===== src/rtl/stpmtr_phase_drv.sv =====
// Stepper coil phase driver: turns a step/direction stream into four coil phases,
// tracks absolute position, enforces step spacing and releases coils when idle.
// Define STPMTR_HALF_STEP_EN for the 8-entry half-step table (default: 4-entry full-step).
module stpmtr_phase_drv #(
    parameter int POS_W    = 16,
    parameter int MIN_GAP  = 4,
    parameter int HOLD_CYC = 1000
) (
    input  logic             clk_i,
    input  logic             rst_i,
    input  logic             en_i,
    input  logic             pulse_i,
    input  logic             dir_i,
    output logic [3:0]       coil_o,
    output logic [POS_W-1:0] pos_o,
    output logic             busy_o,
    output logic             fault_o
);

`ifdef STPMTR_HALF_STEP_EN
    localparam int TBL_LEN = 8;
`else
    localparam int TBL_LEN = 4;
`endif
    localparam int IDX_W  = $clog2(TBL_LEN);
    localparam int GAP_W  = $clog2(MIN_GAP + 1);
    localparam int IDLE_W = (HOLD_CYC > 0) ? $clog2(HOLD_CYC + 1) : 1;

    // Last gap count before returning to HOLD; the GAP state lasts MIN_GAP-1 cycles.
    localparam logic [GAP_W-1:0]  GAP_LAST  = GAP_W'((MIN_GAP >= 2) ? (MIN_GAP - 2) : 0);
    localparam logic [IDLE_W-1:0] IDLE_LAST = IDLE_W'((HOLD_CYC > 0) ? (HOLD_CYC - 1) : 0);
    localparam logic [IDLE_W-1:0] IDLE_MAX  = {IDLE_W{1'b1}};

    typedef enum logic [1:0] {
        ST_OFF   = 2'd0,
        ST_HOLD  = 2'd1,
        ST_GAP   = 2'd2,
        ST_RELAX = 2'd3
    } state_t;

    state_t            st_q,    st_d;
    logic [IDX_W-1:0]  idx_q,   idx_d;
    logic [POS_W-1:0]  pos_q,   pos_d;
    logic [GAP_W-1:0]  gap_q,   gap_d;
    logic [IDLE_W-1:0] idle_q,  idle_d;
    logic [3:0]        coil_q,  coil_d;
    logic              fault_q, fault_d;
    logic              pulse_q;
    logic              step;
    logic              accept;

    function automatic logic [3:0] phase_tbl(input logic [IDX_W-1:0] idx);
        logic [3:0] ph;
`ifdef STPMTR_HALF_STEP_EN
        case (idx)
            3'd0:    ph = 4'b1000;
            3'd1:    ph = 4'b1100;
            3'd2:    ph = 4'b0100;
            3'd3:    ph = 4'b0110;
            3'd4:    ph = 4'b0010;
            3'd5:    ph = 4'b0011;
            3'd6:    ph = 4'b0001;
            default: ph = 4'b1001;
        endcase
`else
        case (idx)
            2'd0:    ph = 4'b1100;
            2'd1:    ph = 4'b0110;
            2'd2:    ph = 4'b0011;
            default: ph = 4'b1001;
        endcase
`endif
        return ph;
    endfunction

    // A level-high pulse produces exactly one step on its rising edge.
    assign step = pulse_i & ~pulse_q;

    always_comb begin
        st_d    = st_q;
        idx_d   = idx_q;
        pos_d   = pos_q;
        gap_d   = gap_q;
        idle_d  = idle_q;
        fault_d = fault_q;
        accept  = 1'b0;

        if (!en_i) begin
            st_d    = ST_OFF;
            gap_d   = '0;
            idle_d  = '0;
            fault_d = 1'b0;
        end else begin
            case (st_q)
                ST_OFF: begin
                    st_d = ST_HOLD;
                end
                ST_HOLD: begin
                    if (step) begin
                        accept = 1'b1;
                    end else if ((HOLD_CYC != 0) && (idle_q == IDLE_LAST)) begin
                        st_d   = ST_RELAX;
                        idle_d = '0;
                    end else if (idle_q != IDLE_MAX) begin
                        idle_d = idle_q + IDLE_W'(1);
                    end
                end
                ST_GAP: begin
                    if (step) begin
                        fault_d = 1'b1;
                    end
                    if (gap_q == GAP_LAST) begin
                        st_d   = ST_HOLD;
                        gap_d  = '0;
                        idle_d = '0;
                    end else begin
                        gap_d = gap_q + GAP_W'(1);
                    end
                end
                default: begin
                    if (step) begin
                        accept = 1'b1;
                    end
                end
            endcase

            if (accept) begin
                if (dir_i) begin
                    idx_d = idx_q + IDX_W'(1);
                    pos_d = pos_q + POS_W'(1);
                end else begin
                    idx_d = idx_q - IDX_W'(1);
                    pos_d = pos_q - POS_W'(1);
                end
                gap_d  = '0;
                idle_d = '0;
                // With MIN_GAP of 1 the edge detector alone spaces steps, so no GAP state.
                st_d   = (MIN_GAP > 1) ? ST_GAP : ST_HOLD;
            end
        end

        coil_d = ((st_d == ST_HOLD) || (st_d == ST_GAP)) ? phase_tbl(idx_d) : 4'b0000;
    end

    always_ff @(posedge clk_i or posedge rst_i) begin
        if (rst_i) begin
            st_q    <= ST_OFF;
            idx_q   <= '0;
            pos_q   <= '0;
            gap_q   <= '0;
            idle_q  <= '0;
            coil_q  <= 4'b0000;
            fault_q <= 1'b0;
            pulse_q <= 1'b0;
        end else begin
            st_q    <= st_d;
            idx_q   <= idx_d;
            pos_q   <= pos_d;
            gap_q   <= gap_d;
            idle_q  <= idle_d;
            coil_q  <= coil_d;
            fault_q <= fault_d;
            pulse_q <= pulse_i;
        end
    end

    assign coil_o  = coil_q;
    assign pos_o   = pos_q;
    assign busy_o  = (st_q == ST_GAP);
    assign fault_o = fault_q;

endmodule


===== config.mk =====
export PLATFORM = asap7
export DESIGN_NAME = stpmtr_phase_drv
export DESIGN_NICKNAME = d
export VERILOG_FILES = /design/src/rtl/stpmtr_phase_drv.sv
export SDC_FILE = /design/constraint.sdc
export NUM_CORES = 1
export LEC_CHECK = 0
export ABC_CLOCK_PERIOD_IN_PS = 240
export BUFFER_PORTS_ARGS = -buffer_cell BUFx2_ASAP7_75t_R
export CORE_UTILIZATION = 45
export CORNER = BC
export CTS_CLUSTER_DIAMETER = 15
export DETAILED_ROUTE_END_ITERATION = 8
export HOLD_SLACK_MARGIN = 6.0
export PLACE_DENSITY = 0.68
export RECOVER_POWER = 50
export SLEW_MARGIN = 20
export SYNTH_ARGS = -nofsm -noshare
export SYNTH_HDL_FRONTEND = slang
export SYNTH_SLANG_ARGS = --single-unit

===== constraint.sdc =====
# times in ps, capacitances in fF
create_clock -name clk_i -period 240 [get_ports clk_i]
set_clock_uncertainty 15 [all_clocks]
set_input_delay 48 -clock clk_i [delete_from_list [all_inputs] [get_ports clk_i]]
set_output_delay 48 -clock clk_i [all_outputs]
set_load 0.5 [all_outputs]

== Word-level counts from Yosys, hierarchy flattened ==
Cells that the tools add are included.
Cells by class
  eq/ne operators: 16
  add/sub/neg operators: 6
  bitwise operators: 2
  mux-type cells: 29
  reductions and logical operators: 7
Operators by type and width (count)
  $mux 10: 6
  $pmux 10 s2: 1
  $add 16x1->16 const B: 1
  $mux 16: 1
  $mux 2: 8
  $sub 16x1->16 const B: 1
  $mux 3: 4
  $pmux 4 s3: 1
  $add 10x1->10 const B: 1
  $eq 10x10->1 const B: 1
  $ne 10x10->1 const B: 1
  $eq 2x1->1 const B: 3
  $eq 2x2->1 const B: 3
  $mux 1: 6
  $pmux 2 s3: 1
  $ne 5x5->1 const B: 1
  $logic_not 2->1: 2
  $mux 4: 1
  $ne 2x1->1 const B: 2
  $ne 4x1->1 const B: 1
  $ne 4x2->1 const B: 1
  $ne 4x4->1 const B: 1
  $reduce_and 2->1: 2
  $reduce_and 4->1: 1
  other kinds (9): 9
Storage, ports and cells
  input bits: 5
  register bits: 39
  output and inout bits: 22
  logic and storage cells: 68

== Logic depth before layout (Yosys ltp) ==
Gate-level depths: netlist of the first run.
  depth in word-level cells: 10
  mapped depth: 8
  gate-level depth less buffers: 7

== Least setup slack after synthesis of the first run ==
Ideal clock, no wire load.
  path type: flip-flop to flip-flop
  start point: reg pos_q[1] (netlist: pos_o[1])
  end point: reg pos_q[14] (netlist: pos_o[14])
  setup slack: -7.7 ps
  arrival time: 217.5 ps
  path buffers: 0
  required time: 209.7 ps
  stages on the path, launching flop included: 8
  clock period less this slack: 247.7 ps
  library setup time: 15.3 ps
  path through: DFFASRHQNx1 -> FAx1 -> INVx1 -> OR3x1 -> OA21x2 -> OR5x1 -> OA22x2 -> XNOR2x1
On the way
  cells in the longest elaborated chain, start to end: 2
  elaborated cells on any way between the ends: 3
  those cells by class: add/sub: 2; mux: 1
Ends and longest elaborated chain
  start: declaration: RTL line 43  | logic [POS_W-1:0] pos_q, pos_d;
  start signal: assignment: RTL line 158  | pos_q <= pos_d;
  $sub 16x1->16 or $add 16x1->16 (tied branches): RTL line 133, 130
  $mux 16 (*): RTL line 128  | if (dir_i) begin
Mark *: on every way between the ends. The rest lies on a longest branch, timed or not.
A chain may end at the register's enable or synchronous reset.

== Final worst setup path of the first run ==
Same ends and word-level chain as after synthesis.

==> results of run 1 <==
## registers in the layout, summed over array words and instances, names as in the netlist
register  cells
coil_o        4
fault_o       1
gap_q         3
idle_q       10
idx_q         2
pos_o        16
pulse_q       1
st_q          2
## stage by stage
| step | std cells | setup WS [ps] | area (µm²) | TNS [ps] |
|---|---|---|---|---|
| floorplan | 315 | -7.49 | 38.6 | -12.2 |
| global placement | 416 | 1.30 | 43.2 | 0 |
| detailed placement | 416 | -0.570 | 43.2 | -0.570 |
| CTS | 425 | 3.84 | 43.9 | 0 |
| global route | 426 | 1.03 | 43.9 | 0 |
| finish | 426 | 6.26 | 43.9 | 0 |
## power groups by stage
| stage | Clock, mW | Sequential (mW) | Combinational, mW |
|---|---|---|---|
| 6_report | 0.117 | 0.333 | 0.391 |
| 5_1_grt | 0.127 | 0.338 | 0.411 |
| 4_1_cts | 0.120 | 0.333 | 0.391 |
| 3_5_place_dp | 0 | 0.339 | 0.389 |
| 3_3_place_gp | 0 | 0.339 | 0.388 |
| 2_1_floorplan | 0 | 0.318 | 0.318 |
## Yosys cell counts
cell type	number
INVx1	45
DFFASRHQNx1	39
AO21x1	22
OA21x2	18
OR3x1	16
XNOR2x2	16
NAND2x1	14
NOR2x1	13
AND2x2	12
AND3x1	8
AO32x1	8
OR2x2	8
BUFx2	7
OR5x1	7
AND4x1	6
AND5x1	5
OR4x1	5
BUFx3	4
BUFx6f	3
OA211x2	3
XNOR2x1	3
AOI21x1	2
XOR2x2	2
AO21x2	1
AO22x1	1
AOI211x1	1
AOI221x1	1
FAx1	1
INVx2	1
NAND3x1	1
NOR3x1	1
OA22x2	1
OAI21x1	1
TIEHIx1	1
## placed cells by master, fill, tap and decap left out
master       instances
OAI21x1              1
NOR3x1               1
DFFASRHQNx1         39
AND5x1               5
NOR2x1              13
OR2x2                8
OA22x2               1
BUFx6f               1
INVx3                1
INVx1               46
AO22x1               1
OR5x1                7
AOI221x1             1
AO32x1               8
XNOR2x1              3
AO21x1              22
NAND3x1              1
AND2x2              12
NAND2x1             14
XOR2x2               2
AND4x1               6
OA211x2              3
AOI21x1              2
BUFx3               22
OA21x2              18
OR3x1               16
AO21x2               1
FAx1                 1
BUFx2               35
AND3x1               8
TIEHIx1             39
XNOR2x2             16
AOI211x1             1
OR4x1                5
## what timing repair did
item	4_1_cts	5_1_grt
endpoints found under the hold margin	1	0
setup endpoints to repair	0	2
gates resized for setup	0	0
setup buffers	0	1
hold buffers	2	0
## worst max path at each step
stage | slack [ps] | depth (start not counted) | start | endpoint
floorplan | -7 | 7 | pos_o[1] | pos_o[14]
global placement | 1 | 8 | dir_i | pos_o[14]
detailed placement | -0.6 | 8 | dir_i | pos_o[14]
CTS | 4 | 7 | pos_o[0] | pos_o[14]
global route | 1 | 7 | pos_o[1] | pos_o[14]
finish | 6 | 7 | pos_o[1] | pos_o[14]
## metal layers
layer,global-route usage,vias up,part of all wire
M1,-,1057,-
M2,0.164,1476,0.42
M3,0.127,127,0.48
M4,0.0200,22,0.074
M5,0.0208,0,0.023
M6,0,0,0
M7,0,-,0
## worst reg2reg max path, stage delays in order (launching register included)
cell and delay, ps:
DFFASRHQNx1 52, FAx1 24, INVx1 19, OR3x1 26, OA21x2 21, OR5x1 33
OA22x2 21, XNOR2x1 9
## layout make-up
| type | count | area share |
|---|---|---|
| multi-input combinational | 177 | 0.428 |
| sequential | 39 | 0.336 |
| timing repair buffer | 52 | 0.0952 |
| inverter | 46 | 0.0458 |
| tap | 66 | 0.0438 |
| tie | 39 | 0.0388 |
| clock buffer | 6 | 0.00995 |
| clock inverter | 1 | 0.00166 |
## kinds of logic after synthesis
family	Yosys count	share of synthesized area
and+or+nand+nor	96	0.245
buffers and inverters	60	0.0899
AOI/OAI and AO/OA	59	0.166
DFF	39	0.400
xor gates and xnor gates	21	0.0923
adders and majority gates	1	0.00552
other	1	0.00118
==> results, run 1 <==
- The cell count after synthesis is 277.
- The combined area of all synthesized cells is roughly 37 µm².
- Together, buffers and inverters on the worst path number 1.
- Timing would allow up to 4280 MHz.
- Setup repair after global routing left no endpoint under its margin.
- The setup path with the least slack is of type flop to flop.
- From left edge to right edge, the die measures 11.1 µm.
- The transition time of the tightest slew-check pin is 127 ps.
- TritonCTS built the clock tree.
- The sum of net half-perimeters after detailed placement is 483 µm.
- The flop and latch count out of synthesis is 39.
- The floorplan step defined a die boundary enclosing 122 µm².
- The power per standard cell area is 19,100 nW/µm².
- The share of total power dissipated in sequential elements is 0.396.
- The top-level port count is 27.
- The mean post-synth cell area is 0.133 µm².
- The routed length on M4 is 49 µm.
- The fraction of the core area covered by cells at the end of the flow is 0.547.
- In this design, the stage delay of the slowest critical-path cell is 52 ps.
- The number of cells on the worst reg-to-reg path is 7.
- The worst-case vdd ir drop is 4.22 mV.
- The H-tree generated during clock tree synthesis spans 2 levels.
- Hold is met by 11.8 ps.
- The floorplan step defined a core boundary enclosing between 80 and 90 µm².
- After filler insertion, the fill cell instance count of the layout stands at 459.
- Summed over all cells, the static leakage comes to 23.1 nW.
- The clock share of power is 0.139.
- The number of violations of the max-capacitance limit is 0.
- Across every metal layer, demand over resource in global routing totals 0.0676.
- The data arrival time of the critical path is 245 ps.
- The share of the Yosys chip area taken by registers is 0.400.
- Of the post-synthesis cell area, the dominant cell type holds 0.400.
- The share of cells above drive strength 1 is 0.333.
- The count of endpoints failing hold in the final timing report came to 0.
- The M2 routed wirelength after detailed routing is about 280 µm.
- Dividing the detail-routed via count by the number of cells gives 6.30.
- The post-layout minimum cycle time is 234 ps.
- The synthesis-to-finish area growth is 18.8%.
- In this design, the largest share of critical-path delay is due to simple AND/OR/NAND/NOR gates.
- The post-CTS clock slew at the launch and capture registers of the worst setup and hold paths is between 20 and 30 ps.
- The signal on the critical path passes through FAx1 -> INVx1 -> OR3x1 -> OA21x2 -> OR5x1 -> OA22x2 -> XNOR2x1.
- In the post-synthesis netlist, the biggest area contributors are DFFASRHQNx1, XNOR2x2, INVx1, AO21x1, OA21x2.
- The total chip power is 0.841 mW.
- The hold-critical path depth is 2.
- In this run, the number of DRC markers left after iteration 0 of detailed routing was 97.
- Of the available clock period, the critical path in the final layout requires 0.974.
- The switching power as a share of total power is 0.391.
- The worst hold path belongs to the class input pin to flop.
- Routability-driven placement finished with a final weighted congestion of 0.567.
- The tree is rooted in a BUFx2.
- The required time of the critical path is 251 ps.
- For this run, the number of Yosys warnings is 1.
- After detailed routing, the M3 layer carries ~320 µm of wire.
- The multi-input combinational cells in the finished layout cover a total of 18.8 µm².
- The total of buffers placed on input and output ports is 26.
- The wire length of the first global-routing pass is 1.09 mm.
- The first detailed-routing pass ran for 3 iterations.
- The distinct cell type count of the synthesized netlist is 34.
- The total internal power is 0.512 mW.
- The routed layout has 2,682 vias.
- The final count of negative-setup-slack endpoints is 0.
- The worst setup path is launched from a flop.
- The number of pins exceeding their max-slew limit in the final report was 0.
- The clock passes through at most 2 buffers.
- After global routing the overflow that remains totals 0.
- The number of global-route vias before repair is 2,379.
- Setup slack on the worst reg-to-reg path comes out at 6 ps.
- The total number of nets in the final design is 366.
- The y dimension of the die is 11.1 µm.
- Dividing the detail-routed wire length by the instance count gives around 1.5 µm.
- The reg-to-reg startpoint is pos_o[1].
- The endpoint kind of the worst setup timing path is a flop.
- The flow ran to the end, and the final reports show no timing, DRC or antenna violations.
- For this design, the slowest cell found on the critical path is DFFASRHQNx1.
- The clock sink count is 39.
- In this run the most critical hold path is launched from en_i.
- Of the total power, combinational logic draws 0.466.
- The clock reaches the later pin of the worst-skew pair after 39 ps.
- Summed over all instances, the cell type with the most area after synthesis is DFFASRHQNx1.
- The sequential cell area in the final layout is between 10 and 15 µm².
- For this configuration, the core starts out at a cell density of 0.460.
- After detailed routing, the number of remaining DRC violations is 0.
- The analysis attributes to net switching a power of 0.329 mW.
- Clock tree synthesis inserted a total of 5 buffers.
- Summed over all layers, the routed wires come to 659 µm.
- The endpoint with the worst hold slack is fault_o.
- Headroom to the max-slew limit came out at 0.603.
- Once detail routing completed, the nets flagged for antenna violations numbered 0.
- Entering global routing, the biggest net connects 40 pins.
- The number of antenna cells inserted is 0.
- The total number of placement rows is 33.
- The endpoint identified for the worst register-to-register timing path is pos_o[14].
- The highest net fanout along the worst path is 5.
Power figures use the tool's default switching activity.
==> run 2, diff against run 1 <==
--- a/config.mk
+++ b/config.mk
@@ -5,14 +5,14 @@
 export SDC_FILE = /design/constraint.sdc
 export NUM_CORES = 1
 export LEC_CHECK = 0
-export ABC_CLOCK_PERIOD_IN_PS = 240
+export ABC_CLOCK_PERIOD_IN_PS = 290
 export BUFFER_PORTS_ARGS = -buffer_cell BUFx2_ASAP7_75t_R
 export CORE_UTILIZATION = 45
 export CORNER = BC
 export CTS_CLUSTER_DIAMETER = 15
 export DETAILED_ROUTE_END_ITERATION = 8
 export HOLD_SLACK_MARGIN = 6.0
-export PLACE_DENSITY = 0.68
+export PLACE_DENSITY = 0.65
 export RECOVER_POWER = 50
 export SLEW_MARGIN = 20
 export SYNTH_ARGS = -nofsm -noshare
==> constraint.sdc (replaced) <==
# times in ps, capacitances in fF
create_clock -name clk_i -period 290 [get_ports clk_i]
set_clock_uncertainty 15 [all_clocks]
set_input_delay 58 -clock clk_i [delete_from_list [all_inputs] [get_ports clk_i]]
set_output_delay 58 -clock clk_i [all_outputs]
set_load 0.5 [all_outputs]
==> results, run 2 (synthesis results as in run 1) <==
- The initial DRC count was 42 (-57%).
- TritonCTS built the clock tree.
- The flop-to-flop setup slack came to 40 ps (+34 ps).
- The source of the worst hold timing path is pulse_i.
- The cell type of the slowest stage on the worst timing path is DFFASRHQNx1.
- The total number of nets in the final design came to 348 (-4.9%).
- The signal on the critical path passes through FAx1 -> INVx1 -> OR3x1 -> OA21x2 -> OR5x1 -> OA22x2 -> XNOR2x1.
- The final count of negative-setup-slack endpoints came to 0 (unchanged).
- The number of detailed-route iterations in the first pass was 4 (+1).
- The largest net degree at the start of global routing was 40 (unchanged).
- The reg-to-reg startpoint is pos_o[1].
- The clock latency reported for the late side of the worst-skew pair is 41 ps (+2 ps).
- The run finished with clean final reports.
- The clock share of power is 0.170 (+0.031).
- The sequential cell area in the final layout came to 14.8 µm² (unchanged).
- The total chip power was 0.690 mW (-18%).
- The power per standard cell area is 16,200 nW/µm² (-15%).
- The y dimension of the die is 11.1 µm (unchanged).
- The highest net fanout along the worst path was 7 (+2).
- The top-level port count is 27 (unchanged).
- The least setup slack across all paths after layout came to 40.2 ps (+33.9 ps).
- The switching power as a share of total power is 0.395 (+0.00444).
- The width of the chip came to 11.1 µm (unchanged).
- The wire length of the first global-routing pass was 1.07 mm (-1.6%).
- The residual DRC count was 0 (unchanged).
- The data arrival time of the critical path came to 262 ps (+17 ps).
- The startpoint of the worst setup timing path is pos_o[1].
- The share of cells above drive strength 1 is 0.300 (-0.0330).
- The total internal power came to 0.417 mW (-18%).
- The number of filler cells placed in the layout is 462 (+0.65%).
- The net switching component of the power was 0.273 mW (-17%).
- The maximum buffer depth of the clock tree is 2 (unchanged).
- The combinational fraction of design power is 0.411 (-0.055).
- The worst-case vdd ir drop is 3.47 mV (-18%).
- The post-layout minimum cycle time is 250 ps (+16.1 ps).
- The total of buffers placed on input and output ports was 26 (unchanged).
- The fraction of the core area covered by cells at the end of the flow came to 0.529 (-0.0176).
- The setup TNS is 0 ps (unchanged).
- The area of the die came to 122 µm² (unchanged).
- The endpoint kind of the worst setup timing path is a flop.
- The number of gates given a new drive strength after cts is 0 (unchanged).
- The number of violations of the max-capacitance limit was 0 (unchanged).
- The wire length per cell after detailed routing was 1.56 µm (+0.84%).
- The final critical-path share of the clock period is 0.861 (-0.113).
- The post-placement worst setup slack came to 26.5 ps (+27.1 ps).
- The required time of the critical path was 302 ps (+51 ps).
- The total length of routed wires is 638 µm (-3.2%).
- The delay of the slowest critical-path stage was 63 ps (+11 ps).
- The area occupied by multi-input gates is 18.8 µm² (unchanged).
- The most common cell after layout, fill and taps aside is INVx1.
- The number of antenna cells inserted is 0 (unchanged).
- The root buffer cell chosen for the clock tree is BUFx2.
- The post-CTS clock slew at the launch and capture registers of the worst setup and hold paths is 30 ps (+4 ps).
- The number of H-tree levels is 2 (unchanged).
- The worst-case hold slack is 11.6 ps (-0.213 ps).
- The detail-routed via count per cell is 6.25 (-0.66%).
- The upper clock frequency limit is 4000 MHz (-6.4%).
- The relative contribution of sequential cells to total power came to 0.418 (+0.022).
- The number of routed nets with antenna violations is 0 (unchanged).
- The count of endpoints failing hold in the final timing report is 0 (unchanged).
- The worst setup path is launched from a flop.
- The sum of net half-perimeters after detailed placement is 467 µm (-3.3%).
- The total number of placement rows is 33 (unchanged).
- The type of the worst setup path is flop to flop.
- The initial core utilization is 0.460 (unchanged).
- The final global-route overflow total is 0 (unchanged).
- The aggregate global-route resource usage is 0.0664 (-0.00117).
- The type of the most critical hold path is input pin to flop.
- The area growth from synthesis to layout is 15.0%.
- The clock sink count is 39 (unchanged).
- The final estimated routing congestion in global placement is 0.586 (+3.3%).
- The placeable core region is 80.4 µm² (unchanged).
- The number of pins exceeding their max-slew limit in the final report is 0 (unchanged).
- The transition time of the tightest slew-check pin is 123 ps (-3.66 ps).
- Setup repair after global routing left no endpoint under its margin.
- The vias after detailed routing came to 2,558 (-4.6%).
- The leakage power summed over all cells was 21.5 nW (-6.9%).
- The clock buffer count from CTS was 5 (unchanged).
- The relative max-transition margin was 0.614 (+0.0114).
- The flip-flop count of the largest register, all copies and words added is 16 (unchanged).
- In the layout the commonest cells are INVx1, DFFASRHQNx1, TIEHIx1, BUFx2, AO21x1.
- The number of global-route vias before repair came to 2,310 (-2.9%).
[run 2: per-stage QoR]
stage | cell area, µm² | instances
after floorplan | 38.6 | 315
after global placement | 41.8 | 400
after detailed placement | 41.8 | 400
after CTS | 42.6 | 409
after global routing | 42.5 | 409
final | 42.5 | 409
[run 2: repair_timing]
item | CTS | global route
hold buffers | 1 | 0
endpoints found under the setup margin | 0 | 0
setup buffers | 0 | 0
endpoints found under the hold margin | 1 | 0
[run 2: power by group through the flow]
stage / logic [mW] / clock network, mW / registers (mW)
after detailed placement: 0.285 / 0 / 0.294
after floorplan: 0.263 / 0 / 0.263
after CTS: 0.286 / 0.121 / 0.289
final: 0.284 / 0.118 / 0.289
after global routing: 0.300 / 0.127 / 0.294
after global placement: 0.284 / 0 / 0.294
[run 2: metal layers]
layer / global-route usage / share of wire / wire, µm / up-vias
M7: 0 / 0 / 0 / -
M6: 0 / 0 / 0 / 0
M5: 0.0147 / 0.019 / 12 / 0
M4: 0.0223 / 0.088 / 56 / 18
M3: 0.126 / 0.46 / 296 / 116
M2: 0.162 / 0.43 / 272 / 1402
M1: - / - / - / 1022
[run 2: final timing paths]
path | endpoint | cells past startpoint
min reg2reg | pos_o[14] | 2
max in group asynchronous | pos_o[0] | 3
max reg2reg | pos_o[14] | 7
min in group asynchronous | coil_o[0] | 3
min | pulse_q | 2
max | pos_o[14] | 7
[run 2: critical path, delay by kind of cell (launching register included)]
kind	cells	cell delay [ps]
compound gates	2	42
xor+xnor	1	9
fa+ha+maj	1	28
buf+inv	1	20
flops	1	63
simple gates	2	58
[run 2: layout make-up]
type | count | area share
multi-input cells | 177 | 0.443
inverters | 46 | 0.0473
clock buffers | 6 | 0.0127
tie cells | 39 | 0.0401
clock inverters | 2 | 0.00411
repair buffers | 34 | 0.0603
well taps | 66 | 0.0453
flip-flops and latches | 39 | 0.348
==> run 3, diff against run 2 <==
--- a/config.mk
+++ b/config.mk
@@ -7,12 +7,12 @@
 export LEC_CHECK = 0
 export ABC_CLOCK_PERIOD_IN_PS = 290
 export BUFFER_PORTS_ARGS = -buffer_cell BUFx2_ASAP7_75t_R
-export CORE_UTILIZATION = 45
+export CORE_UTILIZATION = 55
 export CORNER = BC
 export CTS_CLUSTER_DIAMETER = 15
 export DETAILED_ROUTE_END_ITERATION = 8
 export HOLD_SLACK_MARGIN = 6.0
-export PLACE_DENSITY = 0.65
+export PLACE_DENSITY = 0.77
 export RECOVER_POWER = 50
 export SLEW_MARGIN = 20
 export SYNTH_ARGS = -nofsm -noshare
==> results, run 3 (synthesis results as in run 1) <==
- The final global-route overflow total came to 0 (unchanged).
- The worst register-to-register path begins at pos_o[1].
- The vias after detailed routing was 2,586 (+1.1%).
- The initial core utilization is 0.560 (+0.0997).
- The maximum buffer depth of the clock tree is 2 (unchanged).
- The width of the chip is 10.2 µm (-7.8%).
- The most common cell after layout, fill and taps aside is INVx1.
- The power per standard cell area was 16,700 nW/µm² (+2.8%).
- The number of routed nets with antenna violations is 0 (unchanged).
- The share of cells above drive strength 1 is 0.298 (-0.00205).
- STA classifies the critical path startpoint as a flop.
- The highest net fanout along the worst path is 7 (unchanged).
- The flip-flop count of the largest register, all copies and words added was 16 (unchanged).
- The post-CTS clock slew at the launch and capture registers of the worst setup and hold paths was 28 ps (-2 ps).
- On the critical path, the stage with the largest delay is an instance of DFFASRHQNx1.
- The top-level port count is 27 (unchanged).
- The least setup slack across all paths after layout is 37.5 ps (-2.66 ps).
- The clock sink count is 39 (unchanged).
- The CTS tree is done.
- The number of global-route vias before repair came to 2,390 (+3.5%).
- The critical path goes through FAx1 -> INVx1 -> OR3x1 -> OA21x2 -> OR5x1 -> OA22x2 -> XNOR2x1.
- The number of pins exceeding their max-slew limit in the final report is 0 (unchanged).
- The synthesis-to-finish area growth is 14.6%.
- Setup repair after global routing left no endpoint under its margin.
- The leakage power summed over all cells is 21.6 nW (+0.23%).
- The total number of nets in the final design was 347 (-0.29%).
- The worst-case vdd ir drop is 3.34 mV (-3.7%).
- The total number of placement rows is 30 (-9.1%).
- The count of endpoints failing hold in the final timing report is 0 (unchanged).
- The min-delay analysis places its worst path in the category input pin to flop.
- The transition time of the tightest slew-check pin was 129 ps (+5.67 ps).
- The critical path starts at pos_o[1].
- The clock latency reported for the late side of the worst-skew pair is 40 ps (about the same).
- The relative max-transition margin is 0.597 (-0.0177).
- The total length of routed wires is 628 µm (-1.6%).
- The endpoint kind of the worst setup timing path is a flop.
- The initial DRC count was 55 (+31%).
- The run finished with clean final reports.
- The number of antenna cells inserted is 0 (unchanged).
- The number of gates given a new drive strength after cts is 0 (unchanged).
- The final count of negative-setup-slack endpoints is 0 (unchanged).
- The number of H-tree levels is 2 (unchanged).
- The y dimension of the die is 10.2 µm (-7.8%).
- The delay of the slowest critical-path stage is 63 ps (about the same).
- The post-layout minimum cycle time is 252 ps (+2.66 ps).
- The upper clock frequency limit was 3960 MHz (-1.1%).
- The clock buffer count from CTS came to 5 (unchanged).
- The worst-case hold slack is 12.3 ps (+0.698 ps).
- The data arrival time of the critical path is 263 ps (about the same).
- The number of violations of the max-capacitance limit is 0 (unchanged).
- The total of buffers placed on input and output ports is 26 (unchanged).
- The area of the die came to 104 µm² (-15%).
- The placeable core region is 66.0 µm² (-18%).
- The number of detailed-route iterations in the first pass was 3 (-1).
- The sum of net half-perimeters after detailed placement is 462 µm (-1.1%).
- The root buffer cell chosen for the clock tree is BUFx2.
- The setup TNS is 0 ps (unchanged).
- The largest net degree at the start of global routing is 40 (unchanged).
- The aggregate global-route resource usage is 0.0797 (+0.0133).
- The worst hold path begins at pulse_i.
- The required time of the critical path was 301 ps (about the same).
- The final estimated routing congestion in global placement is 0.535 (-8.7%).
- The post-placement worst setup slack is 26.7 ps (+0.235 ps).
- The top cell types in the final layout, fill and taps aside, are INVx1, DFFASRHQNx1, TIEHIx1, BUFx2, AO21x1.
- The wire length per cell after detailed routing is 1.56 µm (+0.15%).
- The residual DRC count is 0 (unchanged).
- The wire length of the first global-routing pass was 1.05 mm (-1.6%).
- The final critical-path share of the clock period is 0.871 (+0.00919).
- The detail-routed via count per cell is 6.43 (+2.9%).
- The type of the worst setup path is flop to flop.
## run 3: critical path, delay by kind of cell (launching register included)
kind / cells / cell delay [ps]
fa+ha+maj: 1 / 29
xor+xnor: 1 / 9
compound gates: 2 / 42
simple gates: 2 / 59
buf+inv: 1 / 20
flops: 1 / 63
## run 3: area by class of cell
class | instances | area, µm²
Multi-Input combinational cell | 177 | 18.8
Tie cell | 39 | 1.71
Clock inverter | 1 | 0.0729
Tap cell | 60 | 1.75
Sequential cell | 39 | 14.8
Clock buffer | 7 | 0.773
Fill cell | 377 | 23.7
Timing Repair Buffer | 33 | 2.46
Inverter | 46 | 2.01
## run 3: per-layer routing
metal,share of wire,global-route usage,wire [µm]
M2,0.38,0.187,237
M3,0.49,0.154,305
M4,0.11,0.0298,69
M5,0.025,0.0202,16
M6,0,0,0
M7,0,0,0
## run 3: path summary, 6_finish.rpt
path | endpoint | slack (ps) | cells past startpoint
min reg2reg | pos_o[14] | 30 | 2
max reg2reg | pos_o[14] | 38 | 7
min | pulse_q | 12 | 2
min in group asynchronous | gap_q[2] | 36 | 3
max in group asynchronous | pos_o[11] | 192 | 3
max | pos_o[14] | 38 | 7
## run 3: through the flow
step           utilization  std cells  cell area, µm²  power [mW]
2_1_floorplan            -        315            38.6       0.526
3_3_place_gp         0.628        393            41.5       0.575
3_5_place_dp         0.628        393            41.5       0.577
4_1_cts              0.642        402            42.4       0.707
5_1_grt              0.642        402            42.4       0.731
6_report             0.642        402            42.4       0.707
## run 3: timing repair
item,4_1_cts,5_1_grt
hold endpoints to repair,1,0
hold buffers,1,0
setup buffers,0,0
## run 3: report_power, final
group	internal (mW)	leakage, nW	total (mW)	switching (mW)
clock network	0.0640	0.647	0.133	0.0687
logic	0.155	16.7	0.285	0.130
registers	0.217	4.26	0.289	0.0715
